$ cat src/rtl/uart_tx_pkg.sv
// rtl/uart_tx_pkg.sv - shared types and defaults for the UART transmit arbiter
package uart_tx_pkg;

    localparam int DATA_W_DEF      = 8;
    localparam int TIMEOUT_CYC_DEF = 65535;

    typedef enum logic [1:0] {
        IDLE  = 2'd0,
        LOAD  = 2'd1,
        START = 2'd2,
        BUSY  = 2'd3
    } tx_state_e;

endpackage

$ cat src/rtl/rr_arb2.sv
// rtl/rr_arb2.sv - two-input combinational round-robin choice
module rr_arb2 (
    input  logic [1:0] valid,
    input  logic       last_grant,
    output logic       grant_valid,
    output logic       grant_id
);

    // A lone requester always wins; on a tie the one not served last time wins.
    always_comb begin
        grant_valid = |valid;
        if (valid == 2'b11) begin
            grant_id = ~last_grant;
        end else begin
            grant_id = valid[1];
        end
    end

endmodule

$ cat src/rtl/uart_tx_arbiter.sv
// rtl/uart_tx_arbiter.sv - two-requester UART transmit arbiter; optional BUSY watchdog under UART_TX_ARB_TIMEOUT_EN
module uart_tx_arbiter
    import uart_tx_pkg::*;
#(
    parameter int DATA_W      = DATA_W_DEF,
    parameter int TIMEOUT_CYC = TIMEOUT_CYC_DEF
) (
    input  logic              clk,
    input  logic              reset,
    input  logic              req0_valid,
    input  logic [DATA_W-1:0] req0_data,
    output logic              req0_ready,
    input  logic              req1_valid,
    input  logic [DATA_W-1:0] req1_data,
    output logic              req1_ready,
    output logic [DATA_W-1:0] tx_data,
    output logic              load,
    output logic              tx_start,
    input  logic              data_transmitted,
    output logic              busy,
    output logic              grant_id,
    output logic              err_timeout
);

    // The watchdog counter is 16 bits wide, so its terminal count must fit.
    if (TIMEOUT_CYC < 2 || TIMEOUT_CYC > 65536) begin : g_bad_timeout
        $error("uart_tx_arbiter: TIMEOUT_CYC must be within 2..65536");
    end

    tx_state_e state;
    tx_state_e state_nxt;
    logic      last_grant;
    logic      arb_valid;
    logic      arb_id;
    logic      accept;
    logic      timeout_hit;

    rr_arb2 u_rr_arb2 (
        .valid       ({req1_valid, req0_valid}),
        .last_grant  (last_grant),
        .grant_valid (arb_valid),
        .grant_id    (arb_id)
    );

    assign accept = req0_ready | req1_ready;

    // State register; reset abandons any transfer in flight.
    always_ff @(posedge clk or negedge reset) begin
        if (!reset) begin
            state <= IDLE;
        end else begin
            state <= state_nxt;
        end
    end

    // Next state and combinational handshake; readies stay low while reset is held.
    always_comb begin
        state_nxt  = state;
        req0_ready = 1'b0;
        req1_ready = 1'b0;
        case (state)
            IDLE: begin
                if (arb_valid && reset) begin
                    req0_ready = ~arb_id;
                    req1_ready = arb_id;
                    state_nxt  = LOAD;
                end
            end
            LOAD:  state_nxt = START;
            START: state_nxt = BUSY;
            BUSY: begin
                if (data_transmitted || timeout_hit) begin
                    state_nxt = IDLE;
                end
            end
            default: state_nxt = IDLE;
        endcase
    end

    // Capture the winning character and owner; held until the next acceptance.
    always_ff @(posedge clk or negedge reset) begin
        if (!reset) begin
            tx_data    <= '0;
            grant_id   <= 1'b0;
            last_grant <= 1'b1;
        end else if (accept) begin
            tx_data    <= arb_id ? req1_data : req0_data;
            grant_id   <= arb_id;
            last_grant <= arb_id;
        end
    end

    assign load     = (state == LOAD);
    assign tx_start = (state == START);
    assign busy     = (state != IDLE);

`ifdef UART_TX_ARB_TIMEOUT_EN
    localparam logic [15:0] WD_LAST = 16'(TIMEOUT_CYC - 1);

    logic [15:0] wd_cnt;
    logic        err_q;

    assign timeout_hit = (state == BUSY) && (wd_cnt == WD_LAST);
    assign err_timeout = err_q;

    // Watchdog: cleared while in START so the first BUSY cycle reads zero; completion beats expiry.
    always_ff @(posedge clk or negedge reset) begin
        if (!reset) begin
            wd_cnt <= '0;
            err_q  <= 1'b0;
        end else begin
            err_q <= timeout_hit && !data_transmitted;
            if (state == START) begin
                wd_cnt <= '0;
            end else if (state == BUSY) begin
                wd_cnt <= wd_cnt + 16'd1;
            end
        end
    end
`else
    assign timeout_hit = 1'b0;
    assign err_timeout = 1'b0;
`endif

endmodule
$ cat config.mk
export PLATFORM = asap7
export DESIGN_NAME = uart_tx_arbiter
export DESIGN_NICKNAME = d
export VERILOG_FILES = /design/src/rtl/uart_tx_pkg.sv /design/src/rtl/rr_arb2.sv /design/src/rtl/uart_tx_arbiter.sv
export SDC_FILE = /design/constraint.sdc
export NUM_CORES = 1
export LEC_CHECK = 0
export BUFFER_PORTS_ARGS = -buffer_cell BUFx2_ASAP7_75t_R
export CAP_MARGIN = 10
export CORE_MARGIN = 1.5
export CORE_UTILIZATION = 43
export CORNER = TC
export DETAILED_ROUTE_END_ITERATION = 16
export PLACE_DENSITY = 0.76
export RECOVER_POWER = 25
export SYNTH_ARGS = -nofsm -noshare
export SYNTH_HDL_FRONTEND = slang
export SYNTH_SLANG_ARGS = --single-unit
$ cat constraint.sdc
# times in ps, capacitances in fF
create_clock -name clk -period 173 [get_ports clk]
set_input_delay 17.3 -clock clk [delete_from_list [all_inputs] [get_ports clk]]
set_output_delay 17.3 -clock clk [all_outputs]
set_load 2 [all_outputs]
$ cat asap7_excerpts/config.mk
# From asap7/config.mk (excerpt)
# The design's config.mk overrides what is set with ?=.
export DONT_USE_CELLS          = *x1p*_ASAP7* *xp*_ASAP7*
export DONT_USE_CELLS          += SDF* ICG*
export IO_PLACER_H             ?= M4
export IO_PLACER_V             ?= M5
export PLACE_DENSITY ?= 0.60
export MIN_ROUTING_LAYER       ?= M2
export MIN_CLK_ROUTING_LAYER   ?= M4
export MAX_ROUTING_LAYER       ?= M7
$ cat asap7_excerpts/tech.lef
# From asap7/lef/asap7_tech_1x_201209.lef (excerpt)
LAYER M2
  TYPE ROUTING ;
  DIRECTION HORIZONTAL ;
  WIDTH 0.018 ;
  PITCH 0.045 0.036 ;
END M2
LAYER M3
  TYPE ROUTING ;
  DIRECTION VERTICAL ;
  PITCH 0.036 ;
  WIDTH 0.018 ;
END M3
LAYER M4
  TYPE ROUTING ;
  DIRECTION HORIZONTAL ;
  PITCH 0.048 ;
  WIDTH 0.024 ;
END M4
LAYER M5
  TYPE ROUTING ;
  DIRECTION VERTICAL ;
  PITCH 0.048 ;
  WIDTH 0.024 ;
END M5
LAYER M6
  TYPE ROUTING ;
  DIRECTION HORIZONTAL ;
  PITCH 0.064 ;
  WIDTH 0.032 ;
END M6
LAYER M7
  TYPE ROUTING ;
  DIRECTION VERTICAL ;
  PITCH 0.064 ;
  WIDTH 0.032 ;
  TYPE ROUTING ;
  DIRECTION VERTICAL ;
END M7
# From asap7/lef/asap7sc7p5t_28_R_1x_220121a.lef (excerpt)
SITE asap7sc7p5t
  CLASS CORE ;
  SIZE 0.054 BY 0.270 ;
END asap7sc7p5t
$ cat asap7_excerpts/setRC.tcl
# From asap7/setRC.tcl (excerpt)
# kohm/um and fF/um, for estimates until the routed wires are extracted.
set_layer_rc -layer M2 -resistance 4.62311E-02 -capacitance 1.84542E-01
set_layer_rc -layer M3 -resistance 3.63251E-02 -capacitance 1.53955E-01
set_layer_rc -layer M4 -resistance 2.03083E-02 -capacitance 1.89434E-01
set_layer_rc -layer M5 -resistance 1.93005E-02 -capacitance 1.71593E-01
set_layer_rc -layer M6 -resistance 1.18619E-02 -capacitance 1.76146E-01
set_layer_rc -layer M7 -resistance 1.25311E-02 -capacitance 1.47030E-01
set_wire_rc -signal -resistance 3.23151E-02 -capacitance 1.73323E-01
set_wire_rc -clock -resistance 5.13971E-02 -capacitance 1.44549E-01
$ cat asap7_excerpts/cells.lib
/* Excerpt of the cell library that the flow read, with its values unchanged. Cells: for some kinds
   of gate, the type with the most instances after synthesis of the first run. It also covers part
   of the worst setup path after synthesis of the first run. Some of that path's arcs have their
   delay table, with only the index points near the path's slews and loads. All files have the units
   and conditions of the first. Everything else is left out. */
/* asap7/lib/NLDM/asap7sc7p5t_AO_RVT_TT_nldm_211120.lib.gz */
library (asap7sc7p5t_AO_RVT_TT_nldm_211120) {
  delay_model : table_lookup;
  capacitive_load_unit (1,ff);
  leakage_power_unit : "1pW";
  time_unit : "1ps";
  voltage_unit : "1V";
  input_threshold_pct_fall : 50;
  input_threshold_pct_rise : 50;
  nom_temperature : 25;
  nom_voltage : 0.7;
  output_threshold_pct_fall : 50;
  output_threshold_pct_rise : 50;
  slew_lower_threshold_pct_fall : 10;
  slew_lower_threshold_pct_rise : 10;
  slew_upper_threshold_pct_fall : 90;
  slew_upper_threshold_pct_rise : 90;
  operating_conditions (PVT_0P7V_25C) {
    process : 1;
    temperature : 25;
    voltage : 0.7;
  }
  cell (AO21x1_ASAP7_75t_R) {
    area : 0.08748;
    leakage_power () {
      value : 121.333;
    }
    pin (Y) {
      direction : output;
      function : "(A1 * A2) + (B)";
      max_capacitance : 46.08;
    }
    pin (A1) {
      direction : input;
      capacitance : 0.556025;
    }
    pin (A2) {
      direction : input;
      capacitance : 0.57002;
    }
    pin (B) {
      direction : input;
      capacitance : 0.570737;
    }
  }
}
/* asap7/lib/NLDM/asap7sc7p5t_INVBUF_RVT_TT_nldm_220122.lib.gz */
library (asap7sc7p5t_INVBUF_RVT_TT_nldm_211120) {
  lu_table_template (delay_template_7x7_x1) {
    variable_1 : input_net_transition;
    variable_2 : total_output_net_capacitance;
  }
  cell (BUFx3_ASAP7_75t_R) {
    area : 0.08748;
    pin (Y) {
      direction : output;
      function : "A";
      max_capacitance : 92.16;
      timing () {
        related_pin : "A";
        timing_sense : positive_unate;
        timing_type : combinational;
        cell_fall (delay_template_7x7_x1) {
          index_1 ("10, 20, 40");
          index_2 ("1.44, 2.88, 5.76");
          values ( \
            "18.3329, 20.5664, 24.3236", \
            "22.0225, 24.2364, 27.9728", \
            "28.2286, 30.5576, 34.4179" \
          );
        }
      }
    }
    pin (A) {
      direction : input;
      capacitance : 0.62959;
    }
  }
  cell (INVx1_ASAP7_75t_R) {
    area : 0.04374;
    leakage_power () {
      value : 51.1588;
    }
    pin (Y) {
      direction : output;
      function : "!A";
      max_capacitance : 46.08;
    }
    pin (A) {
      direction : input;
      capacitance : 0.619928;
    }
  }
}
/* asap7/lib/NLDM/asap7sc7p5t_SEQ_RVT_TT_nldm_220123.lib */
library (asap7sc7p5t_SEQ_RVT_TT_nldm_220123) {
  lu_table_template (delay_template_7x7) {
    variable_1 : input_net_transition;
    variable_2 : total_output_net_capacitance;
  }
  cell (DFFASRHQNx1_ASAP7_75t_R) {
    area : 0.37908;
    leakage_power () {
      value : 288.555;
    }
    pin (QN) {
      direction : output;
      function : "IQN";
      max_capacitance : 46.08;
      timing () {
        related_pin : "CLK";
        timing_sense : non_unate;
        timing_type : rising_edge;
        cell_fall (delay_template_7x7) {
          index_1 ("5, 10");
          index_2 ("2.88, 5.76");
          values ( \
            "67.2161, 80.6453", \
            "68.9454, 82.3745" \
          );
        }
      }
    }
    pin (CLK) {
      direction : input;
      capacitance : 0.462899;
    }
    pin (D) {
      direction : input;
      capacitance : 0.561679;
    }
    pin (RESETN) {
      direction : input;
      capacitance : 0.73979;
    }
    pin (SETN) {
      direction : input;
      capacitance : 1.07945;
    }
    ff (IQN,IQNN) {
      clear : "!SETN";
      clocked_on : "CLK";
      next_state : "!D";
      preset : "!RESETN";
    }
  }
}
/* asap7/lib/NLDM/asap7sc7p5t_SIMPLE_RVT_TT_nldm_211120.lib.gz */
library (asap7sc7p5t_SIMPLE_RVT_TT_nldm_211120) {
  lu_table_template (delay_template_7x7_x1) {
    variable_1 : input_net_transition;
    variable_2 : total_output_net_capacitance;
  }
  cell (AND2x2_ASAP7_75t_R) {
    area : 0.08748;
    pin (Y) {
      direction : output;
      function : "(A * B)";
      max_capacitance : 92.16;
      timing () {
        related_pin : "A";
        timing_sense : positive_unate;
        timing_type : combinational;
        cell_fall (delay_template_7x7_x1) {
          index_1 ("10, 20, 40");
          index_2 ("1.44, 2.88");
          values ( \
            "21.725, 24.9537", \
            "25.4196, 28.5315", \
            "32.0602, 35.2617" \
          );
        }
      }
    }
    pin (A) {
      direction : input;
      capacitance : 0.483326;
    }
    pin (B) {
      direction : input;
      capacitance : 0.526322;
    }
  }
}
* The excerpt's cells in the synthesized netlist of the first run
Instances and area:
- AO21x1 | number 16, total area 1.400 um^2
- INVx1 | number 14, total area 0.612 um^2
- DFFASRHQNx1 | number 12, total area 4.549 um^2
- AND2x2 | number 5, total area 0.437 um^2
- BUFx3 | number 1, total area 0.087 um^2
- other types (12) | number 32, total area 3.339 um^2
- total | number 80, total area 10.425 um^2

* Worst setup path after synthesis of the first run, arc by arc
OpenSTA, ideal clock, no wires.
Launch: path kind register to output, launch clock arrival 0.0 ps
Arcs:
- DFFASRHQNx1 | timing arc CLK->QN, edge in and out rise->fall, slew at the input 0.0 ps, fanout 5, load capacitance 3.10 fF, cell delay 66.5 ps, arrival at the output 66.5 ps
- AND2x2 | timing arc A->Y, edge in and out fall->fall, slew at the input 39.5 ps, fanout 2, load capacitance 2.48 fF, cell delay 34.2 ps, arrival at the output 100.7 ps
- BUFx3 | timing arc A->Y, edge in and out fall->fall, slew at the input 14.0 ps, fanout 10, load capacitance 5.47 fF, cell delay 25.4 ps, arrival at the output 126.1 ps
- AND2x2 | timing arc A->Y, edge in and out fall->fall, slew at the input 16.9 ps, fanout 3, load capacitance 2.37 fF, cell delay 26.3 ps, arrival at the output 152.4 ps
- AND2x2 | timing arc A->Y, edge in and out fall->fall, slew at the input 13.1 ps, fanout 1, load capacitance 2.00 fF, cell delay 24.1 ps, arrival at the output 176.5 ps
At the end point: data arrival time 176.5 ps, required time 155.7 ps, setup slack -20.8 ps

==> results of run 1 <==
-- registers in the layout (all words and copies together), names as in the netlist --
signal,flops
grant_id,1
state,2
last_grant,1
tx_data,8
-- worst max path at each step --
stage                  to  cells past startpoint  slack [ps]        from
3_3_place_gp   tx_data[7]                      4          -3  last_grant
5_1_grt        req1_ready                      5         -52    state[0]
4_1_cts        req1_ready                      5         -45    state[0]
2_1_floorplan  req1_ready                      4          -7  last_grant
3_5_place_dp   tx_data[0]                      4          -5  last_grant
6_report       req1_ready                      5         -45    state[0]
-- cells in the mapped netlist --
library cell / n
AND2x2: 5
AO21x1: 16
AO21x2: 1
BUFx2: 2
BUFx3: 1
BUFx6f: 2
DFFASRHQNx1: 12
INVx1: 14
NAND2x2: 1
NOR2x1: 1
OA211x2: 8
OA21x2: 10
OAI21x1: 3
OR2x2: 1
OR3x1: 1
TIEHIx1: 1
TIELOx1: 1
-- power by group --
part           switching [uW]  total [uW]  internal (uW)  leakage, uW
clock network            29.7        66.7           37.0     0.000443
logic                     140         332            192       0.0117
registers                18.6         164            146      0.00220
total                     188         563            375       0.0143
-- worst min-delay path, stage by stage --
cell    delay (ps)
BUFx2           13
INVx1            8
AO21x2          23
-- area by class of cell --
class	count	area [um^2]	area share, %
well taps	34	0.991	5.89
flip-flops and latches	12	4.55	27.0
inverters	14	0.685	4.07
repair buffers	54	4.67	27.7
clock buffers	4	0.394	2.34
tie cells	13	0.569	3.38
multi-input cells	47	4.97	29.5
-- per-layer routing --
metal	wire (um)	up-vias	track usage, %
M7	0	-	0
M6	0	0	0
M5	27	0	3.40
M4	33	24	3.21
M3	132	70	11.1
M2	84	527	10.6
M1	-	380	-
-- kinds of logic after synthesis --
family / after synthesis / synth area share (%)
compound gates: 38 / 36.5
buf+inv: 19 / 10.9
flops: 12 / 43.6
simple gates: 9 / 8.11
other cells: 2 / 0.839
-- repair_timing --
item / in CTS / in global routing
gates resized for setup: 17 / 2
setup buffers: 5 / 4
pin swaps: 11 / 4
hold endpoints to repair: 12 / 0
setup endpoints to repair: 13 / 16
hold buffers: 1 / 0
-- stage by stage --
step	worst slack [ps]	util, %
final	-45.0	75.4
after global routing	-51.6	75.4
after floorplan	-7.15	-
after detailed placement	-5.42	68.0
after global placement	-3.38	68.0
after CTS	-45.4	74.1
==> results by group, run 1 <==
Die
  • Initial core utilization: approximately 47%
  • Core area: 22.3 um^2
  • # IOs: 36
  • Die Area: 62.8 um^2
  • Die Wd: 7.92 um
  • Std cell rows: 17
  • Die height: ~7.9 um

STA
  • Number of max-slew violations in the final report: 0
  • RSZ-0062 raised after global routing: true
  • Final Hold Slack: between 1 and 1.5 ps
  • Final period util: 126%
  • Clock skew: 2.60 ps
  • Fin crit period: 218 ps
  • Fin Setup TNS: -370 ps
  • Worst setup margin: -45.0 ps
  • Final setup violation count: 15
  • Least-Margin Pin Slew: 56.6 ps
  • Worst slew margin: 82.3%
  • Hold Vio Cnt, Final: 0
  • Fmax: 4590 MHz

Layout
  • Final net count: ~170
  • Final Cell Area: roughly 17 um^2
  • Commonest non-fill, non-tap cells in the layout: BUFx2, AO21x1, BUFx3, DFFASRHQNx1, TIEHIx1
  • Layout cell share with drive strength beyond 1: 60.4%
  • Fillcell total: 129
  • Commonest non-fill, non-tap cell in the layout: BUFx2
  • Cell Count, Final, Fillers Out: 178
  • Area Growth Syn to Fin: 61.4%
  • Diodes inserted: 0

Placed design
  • Area post-placement: 15.2 um^2
  • Gpl congestion: 0.499
  • Detailed Place HPWL: 210 um
  • Cells after DPL: 166
  • Port bufs: 34

Route
  • Vias: between 1k and 1.5k
  • DRT Wirelength: 278 um
  • DR WL/cell: between 1.5 and 2 um
  • Final ANT Viol Nets: 0
  • 1st-iter DRT viols: 27
  • Via density: between 5 and 6
  • Drt pass-1 iters: 2
  • DRC: 0

Clocking
  • CTS sink cnt: 12
  • H-tree depth: 1
  • Root Buffer Master: BUFx2
  • Number of CTS-inserted buffers: 3
  • Longest Clk Path Bufs: 2
  • CTS tree: done
  • Worst-path clk slew: about 25 ps
  • Clk Latency, worst-skew pair: 42 ps

Yosys
  • Synth top area share: around 44%
  • Sequential area share after synthesis: 43.6%
  • Area of the mapped netlist: between 10 and 15 um^2
  • Post-synth top area cell: DFFASRHQNx1
  • Ys Warns: 1
  • Post-Synthesis Cells: 80
  • Number of distinct library cells after synthesis: 17
  • Seq cells post-synth: 12
  • Syn Area/Cell: 0.130 um^2
  • Synth area leaders: DFFASRHQNx1, AO21x1, OA21x2

Setup path
  • Cells along the critical path: AND2x4, NAND2x2, OR2x6, INVx3, BUFx6f
  • Worst Path Class, Setup: flop to output pin
  • Worst R2R Path Depth: 5
  • Worst EP arrival: about 200 ps
  • R2R Path End: tx_data[1]
  • Critical Path Sink Type: output pin
  • WP data required: 156 ps
  • Reg2Reg Setup Slack: -22 ps
  • Buf+Inv Stages, Crit Path: 2
  • CP peak stage delay: between 60 and 70 ps
  • Crit path max-delay family: flip-flops
  • Crit path max-delay cell type: DFFASRHQNx1
  • Critical R2R Launch: last_grant
  • Startpoint types: flop
  • Worst-path fanout max: 4

Worst hold path
  • Hold Crit Start: data_transmitted
  • Hold Crit Class: primary input to flop
  • Hold Path Stages: 3
  • Hold EP: state[0]

Power
  • Worst VDD drop: 10.8 mV
  • LEAKAGE: 0.0143 uW
  • Tot Pwr: 563 uW
  • Pwr per Cell Area: 33,500 nW/um^2

GRT
  • Grt total ovfl: 0
  • Total track usage: 5.73%
  • Largest net degree at the start of global routing: 13
  • Vias in the first global route: 996
  • First-pass GRT wire length: 435 um

Run
  • Max Cap Viol: 0

Outcome
  • Status: finished with violations
  • Failing checks: negative setup slack
(Power assumes the default switching activity.)
==> run 2: changes to the inputs <==
RECOVER_POWER = 100   (was 25)
SKIP_CTS_REPAIR_TIMING = 1   (was default)
==> run 2 against run 1 <==
- the flow still finishes with violations (negative setup slack)
- sequential cell count is the same
- die area is the same
- final area shrank 1.0%
- clock skew grew 0.22 ps
- via count shrank 3.0%
- largest cell class unchanged
==> results by group, run 2 (synthesized netlist as in run 1, its figures left out) <==
Outcome
  • Status: finished with violations (unchanged)
  • Failing checks: negative setup slack (unchanged)

Die
  • # IOs: 36 (unchanged)
  • Std cell rows: 17 (unchanged)
  • Initial core utilization: 46.7% (unchanged)
  • Die Area: 62.8 um^2 (unchanged)
  • Core area: 22.3 um^2 (unchanged)
  • Die height: 7.92 um (unchanged)
  • Die Wd: 7.92 um (unchanged)

Power
  • Seq pwr share: 30.3% (was 29.2%)
  • Pwr per Cell Area: 32,700 nW/um^2 (was 33,500 nW/um^2)
  • Total net switching power: 185 uW (was 188 uW)
  • Part of the power in the clock network: 12.3% (was 11.9%)
  • Worst VDD drop: 11.3 mV (was 10.8 mV)
  • Logic pwr share: 57.4% (was 59.0%)
  • Tot Pwr: 545 uW (was 563 uW)
  • Internal power: 360 uW (was 375 uW)
  • Sw frac: 33.9% (was 33.4%)
  • LEAKAGE: 0.0139 uW (was 0.0143 uW)

Setup path
  • Crit path max-delay cell type: DFFASRHQNx1 (unchanged)
  • Cells along the critical path: AND2x4, NAND2x2, OR2x6, INVx3, BUFx6f (unchanged)
  • WP data required: 156 ps (about the same)
  • Worst-path fanout max: 4 (unchanged)
  • Critical Path Sink Type: output pin (unchanged)
  • Worst EP arrival: 203 ps (was 201 ps)
  • Startpoint types: flop (unchanged)
  • CP peak stage delay: 68 ps (about the same)
  • Worst Path Class, Setup: flop to output pin (unchanged)

Layout
  • Layout cell share with drive strength beyond 1: 60.7% (was 60.4%)
  • Fillcell total: 132 (was 129)
  • Area Growth Syn to Fin: 59.7% (was 61.4%)
  • Cell Count, Final, Fillers Out: 179 (was 178)
  • Most flops, register: tx_data (unchanged)
  • Commonest non-fill, non-tap cell in the layout: BUFx2 (unchanged)
  • Final Cell Area: 16.7 um^2 (was 16.8 um^2)
  • Largest register FFs: 8 (unchanged)
  • Final net count: 167 (was 166)
  • Final Util: 74.6% (was 75.4%)
  • Diodes inserted: 0 (unchanged)
  • Top flop regs: tx_data: 8 flops, state: 2 flops (unchanged)
  • Commonest non-fill, non-tap cells in the layout: BUFx2, BUFx3, AO21x1, DFFASRHQNx1, TIEHIx1 (was BUFx2, AO21x1, BUFx3, DFFASRHQNx1, TIEHIx1)

Route
  • 1st-iter DRT viols: 26 (was 27)
  • DR WL/cell: 1.55 um (was 1.56 um)
  • DRC: 0 (unchanged)
  • Vias: 971 (was 1,001)
  • Final ANT Viol Nets: 0 (unchanged)
  • Via density: 5.42 (was 5.62)
  • Drt pass-1 iters: 3 (was 2)
  • DRT Wirelength: 278 um (unchanged)

GRT
  • Grt total ovfl: 0 (unchanged)
  • Total track usage: 5.37% (was 5.73%)
  • Vias in the first global route: 948 (was 996)
  • First-pass GRT wire length: 413 um (was 435 um)
  • Largest net degree at the start of global routing: 13 (unchanged)

Placed design
  • Area post-placement: 15.2 um^2 (unchanged)
  • Port bufs: 34 (unchanged)
  • Detailed Place HPWL: 210 um (unchanged)
  • Cells after DPL: 166 (unchanged)
  • DP Worst Slack: -5.42 ps (unchanged)
  • Gpl congestion: 0.499 (unchanged)

STA
  • Number of max-slew violations in the final report: 0 (unchanged)
  • Final period util: 128% (was 126%)
  • Worst setup margin: -47.8 ps (was -45.0 ps)
  • Final setup violation count: 15 (unchanged)
  • RSZ-0062 raised after global routing: true (unchanged)
  • Clock skew: 2.82 ps (was 2.60 ps)
  • Hold Vio Cnt, Final: 0 (unchanged)
  • Least-Margin Pin Slew: 37.9 ps (was 56.6 ps)
  • Worst slew margin: 88.2% (was 82.3%)
  • Fin crit period: 221 ps (was 218 ps)
  • Fmax: 4530 MHz (was 4590 MHz)

Clocking
  • H-tree depth: 1 (unchanged)
  • Root Buffer Master: BUFx2 (unchanged)
  • Number of CTS-inserted buffers: 3 (unchanged)
  • Clk Latency, worst-skew pair: 42 ps (about the same)
  • CTS tree: done (unchanged)
  • Longest Clk Path Bufs: 2 (unchanged)
  • CTS sink cnt: 12 (unchanged)
  • Worst-path clk slew: 24 ps (was 25 ps)

Run
  • Max Cap Viol: 0 (unchanged)

Worst hold path
  • Hold Crit Class: primary input to flop (unchanged)
==> run 2: cell types whose count changed in the layout (fill, tap and decap cells not counted) <==
cell,delta
BUFx3,+3
BUFx2,+2
BUFx6f,-4
==> run 2: per-layer routing <==
| layer | vias up | wire length (um) | global-route usage [%] |
|---|---|---|---|
| M7 | - | 0 | 0 |
| M6 | 0 | 0 | 0 |
| M5 | 0 | 24 | 3.54 |
| M4 | 24 | 37 | 3.21 |
| M3 | 67 | 130 | 9.88 |
| M2 | 498 | 85 | 10.0 |
| M1 | 382 | - | - |
==> run 2: stage by stage <==
stage	hold slack [ps]	TNS [ps]
2_1_floorplan	-9.37	-47.8
3_3_place_gp	35.0	-25.8
4_1_cts	-15.8	-271
5_1_grt	0.341	-386
6_report	1.72	-298
3_5_place_dp	35.4	-43.0
==> run 2: worst paths after layout <==
| path | startpoint | slack, ps | to | depth (start not counted) |
|---|---|---|---|---|
| worst max-delay path | state[0] | -48 | req1_ready | 5 |
| worst min-delay path | data_transmitted | 2 | state[0] | 3 |
| worst max register to register | last_grant | -24 | tx_data[1] | 5 |
| worst min register to register | grant_id | 57 | grant_id | 1 |
| max in group asynchronous | reset | 107 | tx_data[7] | 5 |
| min in group asynchronous | reset | 14 | state[0] | 4 |
==> run 2: cell type report <==
type	instances	area, um^2	share of cell area (%)
Tap cell	34	0.991	5.95
Multi-Input combinational cell	47	4.97	29.9
Timing Repair Buffer	55	4.49	27.0
Tie cell	13	0.569	3.42
Inverter	14	0.685	4.12
Sequential cell	12	4.55	27.3
Clock buffer	4	0.394	2.36
==> run 2: critical path, delay by kind of cell, from the launching register on <==
family | cells | cell delay, ps
AND/OR/NAND/NOR | 3 | 69
flip-flops | 1 | 68
buffers and inverters | 2 | 22
==> run 2: power groups by stage <==
stage	clock (uW)	sequential (uW)	combinational [uW]
finish	67.1	165	313
detailed placement	0	168	287
global placement	0	166	285
floorplan	0	166	199
global route	70.5	167	328
CTS	67.1	165	288
